<file path="src/rtl/register_down.sv">
// Down-counting register with sticky borrow status.
// Start runs a decrement-by-Amount operation, one step per clock, and ends with a Done pulse.
module register_down #(
    parameter int WIDTH = 2
) (
    input  logic             CLK,
    input  logic             Reset,
    input  logic             Load,
    input  logic [WIDTH-1:0] D,
    input  logic             Start,
    input  logic [WIDTH-1:0] Amount,
    input  logic             Clr_RS,
    output logic [WIDTH-1:0] R,
    output logic             RS,
    output logic             Zero,
    output logic             Busy,
    output logic             Done
);

    typedef enum logic [1:0] {
        IDLE = 2'd0,
        DEC  = 2'd1,
        FIN  = 2'd2
    } state_t;

    state_t           state_q, state_d;
    logic [WIDTH-1:0] r_q, r_d;
    logic [WIDTH-1:0] cnt_q, cnt_d;
    logic             rs_q, rs_d;
    logic             busy_q, busy_d;
    logic             done_q, done_d;

    // Next-state and datapath decode; a borrow step overrides a simultaneous Clr_RS.
    always_comb begin
        state_d = state_q;
        r_d     = r_q;
        cnt_d   = cnt_q;
        if (Clr_RS) begin
            rs_d = 1'b0;
        end else begin
            rs_d = rs_q;
        end
        case (state_q)
            IDLE: begin
                if (Load) begin
                    r_d = D;
                end else if (Start) begin
                    if (Amount == {WIDTH{1'b0}}) begin
                        state_d = FIN;
                    end else begin
                        cnt_d   = Amount;
                        state_d = DEC;
                    end
                end else begin
                    state_d = IDLE;
                end
            end
            DEC: begin
                r_d   = r_q - {{(WIDTH-1){1'b0}}, 1'b1};
                cnt_d = cnt_q - {{(WIDTH-1){1'b0}}, 1'b1};
                if (r_q == {WIDTH{1'b0}}) begin
                    rs_d = 1'b1;
                end else begin
                    rs_d = rs_d;
                end
                if (cnt_q == {{(WIDTH-1){1'b0}}, 1'b1}) begin
                    state_d = FIN;
                end else begin
                    state_d = DEC;
                end
            end
            FIN: begin
                state_d = IDLE;
            end
            default: begin
                state_d = IDLE;
            end
        endcase
        busy_d = (state_d == DEC);
        done_d = (state_d == FIN);
    end

    // State and output registers with synchronous reset.
    always_ff @(posedge CLK) begin
        if (Reset) begin
            state_q <= IDLE;
            r_q     <= {WIDTH{1'b0}};
            cnt_q   <= {WIDTH{1'b0}};
            rs_q    <= 1'b0;
            busy_q  <= 1'b0;
            done_q  <= 1'b0;
        end else begin
            state_q <= state_d;
            r_q     <= r_d;
            cnt_q   <= cnt_d;
            rs_q    <= rs_d;
            busy_q  <= busy_d;
            done_q  <= done_d;
        end
    end

    assign R    = r_q;
    assign RS   = rs_q;
    assign Busy = busy_q;
    assign Done = done_q;
    assign Zero = (r_q == {WIDTH{1'b0}});

endmodule

</file>
<file path="config.mk">
export PLATFORM = asap7
export DESIGN_NAME = register_down
export DESIGN_NICKNAME = d
export VERILOG_FILES = /design/src/rtl/register_down.sv
export SDC_FILE = /design/constraint.sdc
export NUM_CORES = 1
export LEC_CHECK = 0
export BUFFER_PORTS_ARGS = -buffer_cell BUFx4_ASAP7_75t_R
export CAP_MARGIN = 0
export CORE_AREA = 1 1 5.1 5.3
export CORNER = BC
export DETAILED_ROUTE_END_ITERATION = 8
export DIE_AREA = 0 0 6.1 6.3
export PLACE_DENSITY = 0.74
export SETUP_SLACK_MARGIN = 5.0
export SLEW_MARGIN = 20
export SYNTH_ARGS = -nofsm -noshare
export SYNTH_HDL_FRONTEND = slang
export SYNTH_SLANG_ARGS = --single-unit
</file>
<file path="constraint.sdc">
# times in ps, capacitances in fF
create_clock -name CLK -period 350 [get_ports CLK]
set_input_delay 35 -clock CLK [delete_from_list [all_inputs] [get_ports CLK]]
set_output_delay 35 -clock CLK [all_outputs]
set_load 1 [all_outputs]
</file>
## Word level (Yosys, flattened, before mapping)

Index checks and enable logic that the tools add are counted.

- $add $sub $neg: 2
- Equality and inequality tests: 8
- Mux-type cells: 14
- Reductions and logical operators: 6

Operators with widths:

| cell | count |
|---|---|
| 2-bit 2-to-1 mux | 8 |
| 2-bit one-hot mux with 2 select lines | 3 |
| 2-bit inequality test, second input constant | 4 |
| 2-bit by 1-bit equality test with 1-bit output, second input constant | 3 |
| 2-bit zero test | 3 |
| 4-bit AND reduction | 1 |
| 2-bit by 1-bit subtractor with 2-bit output, second input constant | 2 |
| 1-bit 2-to-1 mux | 3 |
| 2-bit equality test, second input constant | 1 |
| 2-bit AND reduction | 1 |
| 2-bit nonzero test | 1 |

- Register bits: 9
- Word-level logic and storage cells: 36

## Longest topological paths before layout

Gate-level depths: netlist of the first run.

- Depth in word-level cells: 6
- Depth in mapped cells: 5
- Gate-level depth less buffers: 4

## Least setup slack after synthesis of the first run

Ideal clock, no wire load.

- Path kind: register -> register
- From: register Done (netlist name)
- To: register cnt_q[1]
- Library setup time: 15.1 ps
- Data arrival time: 120.6 ps
- Required time: 334.9 ps
- Path slack: 214.3 ps
- Stages on the path, launching flop included: 6
- Buffers on the path: 1
- Cell sequence: DFFHQNx1 -> BUFx6f -> OA211x2 -> AND3x1 -> AOI211x1 -> OA21x2

RTL lines:

| what | line | source |
|---|---|---|
| to (signal assigned) | 88 | `cnt_q <= {WIDTH{1'b0}};` |
| to (signal assigned) | 95 | `cnt_q <= cnt_d;` |
| to (decl) | 28 | `logic [WIDTH-1:0] cnt_q, cnt_d;` |

## Final worst setup path of the first run

- From: register busy_q (netlist: Busy)
- To: output Busy

RTL lines:

| what | line | source |
|---|---|---|
| from (decl) | 30 | `logic busy_q, busy_d;` |
| from (signal assigned) | 97 | `busy_q <= busy_d;` |
| to (decl) | 16 | `output logic Busy,` |

No word-level cell between the ends.

==> results.yml, run 1 <==
clock_network:
  cts_buffers: 3
  cts.sinks: 7
  clock_path_buffers: 2
  buffer_cell_driving_the_clock_tree_root: "BUFx2"
  cts.hold.buffers_added: 0
  worst_skew_pair.late_latency_ps: 28
  cts_tree: "built"
  path_clk_slew_ps: 13
  cts-htree-levels: 1
  cts_setup_buffers: 0
  cts_resized: 0
sta:
  min_period_over_period_pct: 44.9
  worst-slew-pin-transition_ps: 58.8
  finalHoldViolCount: 0
  maxSlewHeadroom_pct: 81.6
  rsz0062_at_grt: "no"
  finalClockSkew_ps: 2.03
  achievable_clock_frequency_ghz: 6.36
  setup_violations: 0
  finalMaxSlewViolations: 0
  fin_crit_ps: 157
  timing.setup.tns_ps: 0
final_layout:
  most-common-layout-cells: "BUFx4, INVx1, DFFHQNx1"
  mostFrequentLayoutCell: "BUFx4"
  final_layout_size_suffix_gt1_share_pct: 47.1
  finish.net_count: 78
  n_antenna_cell: 0
  syn_to_final_growth_pct: 39.5
  nFillCells: 94
  final_cell_count_no_fill: 98
worst_setup_path:
  crit_path_max_fanout: 8
  end_kind: "output port"
  crit_required_ps: 315
  timing.setup.critical_path_class: "flop to output port"
  cell_family_contributing_the_most_delay_on_the_critical_path: "flip-flops"
  worst_path_arrival_ps: 122
  cp_slowest_cell: "DFFHQNx1"
  critical_path.cell_chain: "INVx4 -> BUFx4"
  cpPeakStageDelay_ps: 61
  critical_path.n_buffers_inverters: 2
  setup.worst_path.start_class: "flop"
power_and_ir_drop:
  pwr_density_cell_nw_per_um2: 12000
  leakagePower_nw: 5.02
  power.ir.vdd_worst_mv: 2.85
placement:
  finalWeightedCongestion: 0.476
  io_buffer_count: 14
  place.detailed.hpwl_um: 98.3
  place_inst: 94
drt:
  vias_per_cell: 5.32
  drt_first_iter_violations: 5
  detail-route-antenna-nets: 0
  routed-wl-m3_um: 50
  route.top_layer_used: "M5"
  finalWirelength_um: 120
  wl_per_cell_um: 1.22
  drtPass1Iterations: 2
  remaining_drc_errors: 0
  drt-m2-wl_um: 47
  num_vias: 521
  routed-wl-m4_um: 17
logic_synthesis:
  yosysSeqAreaShare_pct: 32.7
  postSynthCellCount: 52
  syn_avg_cell_area_sq_um: 0.120
  yosys_register_bits: 7
  synth.cell_area_sq_um: 6.24
  synth_cell_types: 20
  synth_warnings: 1
  syn_nets: 61
global_route:
  first_global_vias: 504
  grt_usage_pct: 4.16
  grt_overflow: 0
  maximum_number_of_pins_on_one_net_before_global_route_repair: 9
  grt_pass1_wl_um: 201
die:
  core_area_sq_um: 16.4
  top_level_ports: 15
  die_width_um: 6.10
  die_area_sq_um: 38.4
  num_rows: 15
  die_y_um: 6.30
  start_util_pct: 38.0
status:
  result_of_the_run: "finished, final reports clean"
hold_path:
  worstHoldPathType: "primary input to flop"
job:
  cap_viol_max_count: 0
## per-layer routing
metal / track usage (%) / up-vias
M1: - / 211
M4: 2.64 / 8
M6: 0 / 0
M3: 7.16 / 32
M2: 8.93 / 270
M7: 0 / -
M5: 1.96 / 0
## cells in the mapped netlist (all sizes together)
| cell type | count | share of area (%) |
|---|---|---|
| INV | 13 | 10 |
| DFFHQN | 7 | 33 |
| AND2 | 5 | 7.9 |
| OA21 | 5 | 8.2 |
| AO21 | 4 | 5.6 |
| AND3 | 3 | 4.2 |
| AO32 | 3 | 5.6 |
| AOI211 | 2 | 5.6 |
| BUF | 2 | 4.7 |
| AND4 | 1 | 1.6 |
| AO221 | 1 | 2.3 |
| AO33 | 1 | 2.3 |
| NOR2 | 1 | 1.4 |
| NOR3 | 1 | 2.6 |
| OA211 | 1 | 1.9 |
| OAI21 | 1 | 1.9 |
| OR3 | 1 | 1.4 |
## cell families (layout without fill, tap and decap cells)
group                  Yosys count  in the layout  synth area share [%]
AO/OA/AOI/OAI                   18             18                  33.4
buffers and inverters           15             31                  14.7
flip-flops                       7              7                  32.7
AND/OR/NAND/NOR                 12             12                  19.2
## worst reg2reg max path: stages (launching register included)
cell and delay (ps):
DFFHQNx1 56, OA211x2 40, AND3x1 16, AOI211x1 11
OA21x2 18
## layout make-up
type | instances | area (sq um) | area share [%]
multi-input cells | 30 | 3.28 | 37.7
repair buffers | 14 | 1.43 | 16.4
inverters | 13 | 0.627 | 7.20
well taps | 30 | 0.875 | 10.1
clock buffers | 4 | 0.452 | 5.19
flip-flops and latches | 7 | 2.04 | 23.5
## flip-flops by register name (all words and copies together), names as in the netlist
| register | cells |
|---|---|
| Busy | 1 |
| Done | 1 |
| R | 2 |
| RS | 1 |
| cnt_q | 2 |
## power breakdown
part / switching, mW / internal (mW) / total (mW)
clock network: 0.0131 / 0.0305 / 0.0437
registers: 0.00343 / 0.0337 / 0.0372
logic: 0.00899 / 0.0145 / 0.0235
total: 0.0256 / 0.0788 / 0.104
## metrics by stage
| step | hold slack [ps] | area (sq um) | setup slack (ps) | util [%] | total power, mW |
|---|---|---|---|---|---|
| floorplan | 41.0 | 6.24 | 214 | - | 0.0535 |
| global placement | 54.0 | 8.25 | 199 | 50.3 | 0.0617 |
| detailed placement | 54.5 | 8.25 | 197 | 50.3 | 0.0617 |
| CTS | 28.9 | 8.70 | 193 | 53.1 | 0.105 |
| global route | 28.7 | 8.70 | 190 | 53.1 | 0.107 |
| finish | 28.9 | 8.70 | 193 | 53.1 | 0.104 |
## final timing paths
kind | depth (start not counted) | slack (ps) | to | from
setup / recovery | 2 | 193 | Busy | Busy
hold / removal | 3 | 29 | R[1] | Reset
setup reg to reg | 4 | 203 | cnt_q[1] | Done
hold reg to reg | 2 | 54 | R[1] | R[1]
No activity file was read; power rests on OpenSTA's default activity.
==> run 2, diff against run 1 <==
==> constraint.sdc (replaced) <==
# times in ps, capacitances in fF
create_clock -name CLK -period 150 [get_ports CLK]
set_input_delay 15 -clock CLK [delete_from_list [all_inputs] [get_ports CLK]]
set_output_delay 15 -clock CLK [all_outputs]
set_load 1 [all_outputs]
==> results.yml, run 2 (synthesis gave the netlist of run 1 again) <==
status:
  result_of_the_run: "finished, final reports clean"
clock_network:
  cts_resized: 0
  cts.sinks: 7
  cts_tree: "built"
  worst_skew_pair.late_latency_ps: 28
  buffer_cell_driving_the_clock_tree_root: "BUFx2"
  cts_setup_buffers: 0
  path_clk_slew_ps: 13
  cts-htree-levels: 1
  cts.hold.buffers_added: 0
  clock_path_buffers: 2
  cts_buffers: 3
sta:
  worst-slew-pin-transition_ps: 37.7
  setup_violations: 0
  timing.setup.tns_ps: 0
  achievable_clock_frequency_ghz: 7.59
  rsz0062_at_grt: "no"
  finalHoldViolCount: 0
  min_period_over_period_pct: 87.8
  finalClockSkew_ps: 1.75
  fin_crit_ps: 132
  finalMaxSlewViolations: 0
  maxSlewHeadroom_pct: 88.2
final_layout:
  finish.net_count: 80
  regArea_sq_um: 2.04
  multi_input_comb_area_sq_um: 3.28
  final_layout_size_suffix_gt1_share_pct: 48.6
  most-common-layout-cells: "BUFx4, INVx1, DFFHQNx1"
  mostFrequentLayoutCell: "BUFx4"
  n_antenna_cell: 0
  post-route-util_pct: 54.1
  nFillCells: 96
  syn_to_final_growth_pct: 42.3
worst_setup_path:
  critical_path.cell_chain: "BUFx3 -> OAI21x1 -> AO21x1 -> AO221x1 -> INVx1"
  setup.worst_path.start_class: "flop"
  worst_path_arrival_ps: 152
  reg2reg_to: "R[1]"
  end_kind: "flop"
  crit_path_max_fanout: 5
  regToRegSetupSlack_ps: 18
  cpPeakStageDelay_ps: 50
  cell_family_contributing_the_most_delay_on_the_critical_path: "flip-flops"
  worst_r2r_path_depth: 5
  timing.setup.critical_path_class: "flop to flop"
  cp_slowest_cell: "DFFHQNx1"
  critical_path.n_buffers_inverters: 2
  r2r_start: "Busy"
  crit_required_ps: 170
drt:
  drt_first_iter_violations: 12
  routed-wl-m4_um: 12
  detail-route-antenna-nets: 0
  vias_per_cell: 5.09
  remaining_drc_errors: 0
  num_vias: 509
  routed-wl-m3_um: 51
  drtPass1Iterations: 2
  drt-m2-wl_um: 48
  wl_per_cell_um: 1.19
  finalWirelength_um: 119
die:
  die_y_um: 6.30
  core_area_sq_um: 16.4
  start_util_pct: 38.0
  top_level_ports: 15
  die_area_sq_um: 38.4
  die_width_um: 6.10
  num_rows: 15
power_and_ir_drop:
  portion_of_total_power_attributed_to_the_clock_network_pct: 41.3
  internal-power_uw: 185
  combPwrFrac_pct: 23.7
  switching_share_pct: 24.1
  switchingPower_uw: 58.6
  seq_power_share_pct: 35.0
  leakagePower_nw: 5.29
  power.ir.vdd_worst_mv: 6.12
  pwr_density_cell_nw_per_um2: 27400
global_route:
  first_global_vias: 516
  grt_pass1_wl_um: 207
  grt_overflow: 0
  grt_usage_pct: 4.31
  maximum_number_of_pins_on_one_net_before_global_route_repair: 7
placement:
  finalWeightedCongestion: 0.478
  io_buffer_count: 14
  place.detailed.hpwl_um: 96.2
hold_path:
  min_delay_path_depth: 3
  timing.hold.worst.start: "Reset"
  worstHoldEndpoint: "R[1]"
  worstHoldPathType: "primary input to flop"
job:
  cap_viol_max_count: 0
[run 2: power by group through the flow]
stage               Sequential, mW  Combinational (mW)  Clock [mW]
floorplan                   0.0857              0.0392           0
global placement            0.0871              0.0578           0
detailed placement          0.0873              0.0580           0
CTS                         0.0851              0.0583       0.102
global route                0.0855              0.0607       0.104
finish                      0.0851              0.0578       0.101
[run 2: metal layers]
metal | global-route usage (%) | part of all wire [%]
M2 | 9.42 | 40
M3 | 7.57 | 43
M4 | 1.83 | 10
M5 | 2.50 | 5.0
M6 | 0 | 0
M7 | 0 | 0
[run 2: final cells by class]
cell class	instances	area share, %
clock buffers	4	5.09
inverters	13	7.06
multi-input cells	30	36.9
flip-flops and latches	7	23.0
well taps	30	9.85
repair buffers	16	18.1
[run 2: metrics by stage]
step           instance area [sq um]  worst slack (ps)  instances  hold WS (ps)  power (mW)
5_1_grt                         8.88              14.7        100          10.3       0.250
6_report                        8.88              18.3        100          9.86       0.244
3_5_place_dp                    8.43              15.4         96          39.6       0.145
4_1_cts                         8.88              17.7        100          9.51       0.245
2_1_floorplan                   6.24              14.3         52          21.0       0.125
3_3_place_gp                    8.43              16.8         96          39.5       0.145
[run 2: worst max path at each step]
stage | cells after the start | end | start | slack [ps]
2_1_floorplan | 5 | cnt_q[1] | Done | 14
5_1_grt | 5 | R[1] | Busy | 15
3_3_place_gp | 5 | R[1] | Busy | 17
3_5_place_dp | 5 | R[1] | Busy | 15
4_1_cts | 2 | Zero | R[0] | 18
6_report | 5 | R[1] | Busy | 18
[run 2: worst reg2reg max path, delay by kind of cell (launching register included)]
kind                   cells  stage delay (ps)
AO/OA/AOI/OAI              3               45
buffers and inverters      2               29
flip-flops                 1               50
==> run 3, diff against run 2 <==
--- a/config.mk
+++ b/config.mk
@@ -9,6 +9,7 @@
 export CAP_MARGIN = 0
 export CORE_AREA = 1 1 5.1 5.3
 export CORNER = BC
+export CTS_CLUSTER_SIZE = 8
 export DETAILED_ROUTE_END_ITERATION = 8
 export DIE_AREA = 0 0 6.1 6.3
 export PLACE_DENSITY = 0.74
==> constraint.sdc (replaced) <==
# times in ps, capacitances in fF
create_clock -name CLK -period 170 [get_ports CLK]
set_input_delay 17 -clock CLK [delete_from_list [all_inputs] [get_ports CLK]]
set_output_delay 17 -clock CLK [all_outputs]
set_load 1 [all_outputs]
==> results.yml, run 3 (synthesis gave the netlist of run 1 again) <==
placement:
  io_buffer_count: 14
  post_dp_cell_area_sq_um: 8.34
  finalWeightedCongestion: 0.458
  place.detailed.hpwl_um: 95.6
die:
  num_rows: 15
  die_width_um: 6.10
  die_area_sq_um: 38.4
  start_util_pct: 38.0
  core_area_sq_um: 16.4
  top_level_ports: 15
  die_y_um: 6.30
worst_setup_path:
  timing.setup.critical_path_class: "flop to flop"
  crit_required_ps: 194
  cell_family_contributing_the_most_delay_on_the_critical_path: "flip-flops"
  critical_path.n_buffers_inverters: 1
  crit_path_max_fanout: 8
  worst_path_arrival_ps: 162
  setup.worst_path.start_class: "flop"
  cp_slowest_cell: "DFFHQNx1"
  end_kind: "flop"
  r2r_start: "Busy"
  setup.worst_path.start: "Busy"
  cpPeakStageDelay_ps: 59
  critical_path.cell_chain: "INVx4 -> AND2x4 -> AO33x2 -> AND2x2"
drt:
  drtPass1Iterations: 2
  num_vias: 510
  detail-route-antenna-nets: 0
  routed-wl-m3_um: 48
  vias_per_cell: 5.15
  routed-wl-m4_um: 14
  drt-m2-wl_um: 53
  drt_first_iter_violations: 1
  wl_per_cell_um: 1.22
  remaining_drc_errors: 0
  finalWirelength_um: 121
global_route:
  maximum_number_of_pins_on_one_net_before_global_route_repair: 9
  grt_usage_pct: 4.43
  first_global_vias: 482
  grt_overflow: 0
  grt_pass1_wl_um: 216
clock_network:
  path_clk_slew_ps: 12
  cts_tree: "built"
  cts_setup_buffers: 0
  clock_path_buffers: 2
  cts.sinks: 7
  cts.hold.buffers_added: 0
  worst_skew_pair.late_latency_ps: 28
  cts-htree-levels: 1
  cts_resized: 0
  cts_buffers: 3
  buffer_cell_driving_the_clock_tree_root: "BUFx2"
sta:
  finalMaxSlewViolations: 0
  timing.setup.tns_ps: 0
  rsz0062_at_grt: "no"
  maxSlewHeadroom_pct: 82.4
  fin_crit_ps: 138
  finalHoldViolCount: 0
  achievable_clock_frequency_ghz: 7.24
  setup_violations: 0
  fin_hold_ws_ps: 10.9
  min_period_over_period_pct: 81.2
  worst-slew-pin-transition_ps: 56.2
  finalClockSkew_ps: 1.54
power_and_ir_drop:
  design_power_total_uw: 181
  power.ir.vdd_worst_mv: 3.88
  leakagePower_nw: 4.98
  pwr_density_cell_nw_per_um2: 20900
status:
  result_of_the_run: "finished, final reports clean"
final_layout:
  syn_to_final_growth_pct: 38.3
  most-common-layout-cells: "BUFx4, INVx1, DFFHQNx1"
  multi_input_comb_area_sq_um: 3.28
  mostFrequentLayoutCell: "BUFx4"
  finish.net_count: 79
  layout.cell_area.non_filler_sq_um: 8.63
  regArea_sq_um: 2.04
  n_antenna_cell: 0
  nFillCells: 103
  final_layout_size_suffix_gt1_share_pct: 47.8
hold_path:
  timing.hold.worst.start: "Reset"
  worstHoldPathType: "primary input to flop"
job:
  cap_viol_max_count: 0
## run 3: cell count changes in the layout (fill, tap and decap cells not counted), sizes merged
cell | before | now
BUF | 20 | 19
## run 3: final cells by class
class	count	share of cell area, %
Multi-Input combinational cell	30	38.0
Clock buffer	4	3.38
Sequential cell	7	23.6
Inverter	13	7.26
Tap cell	30	10.1
Timing Repair Buffer	15	17.6
## run 3: through the flow
| step | setup slack (ps) | cells | util (%) |
|---|---|---|---|
| floorplan | 34.3 | 52 | - |
| finish | 32.0 | 99 | 52.6 |
| global route | 27.5 | 99 | 52.6 |
| CTS | 32.1 | 99 | 52.6 |
| detailed placement | 27.9 | 95 | 50.8 |
| global placement | 28.9 | 95 | 50.8 |
## run 3: layer usage
metal | track usage (%) | part of all wire [%] | vias up
M1 | - | - | 213
M2 | 11.0 | 44 | 257
M3 | 6.92 | 40 | 29
M4 | 2.52 | 12 | 11
M5 | 1.74 | 4.1 | 0
M6 | 0 | 0 | 0
M7 | 0 | 0 | -
## run 3: worst register-to-register path: stages (launching register included)
cell and delay [ps]:
DFFHQNx1 59, INVx4 12, AND2x4 19, AO33x2 31, AND2x2 14
## run 3: final timing paths
path	to	slack [ps]	depth (start not counted)
setup / recovery	Done	32	4
hold / removal	R[1]	11	3
setup reg to reg	Done	32	4
hold reg to reg	R[1]	55	2
## run 3: power breakdown
part	internal, mW	switching [mW]	leakage [nW]
sequential	0.0696	0.00628	1.14
clock	0.0310	0.0243	0.174
combinational	0.0302	0.0192	3.67
total	0.131	0.0498	4.98
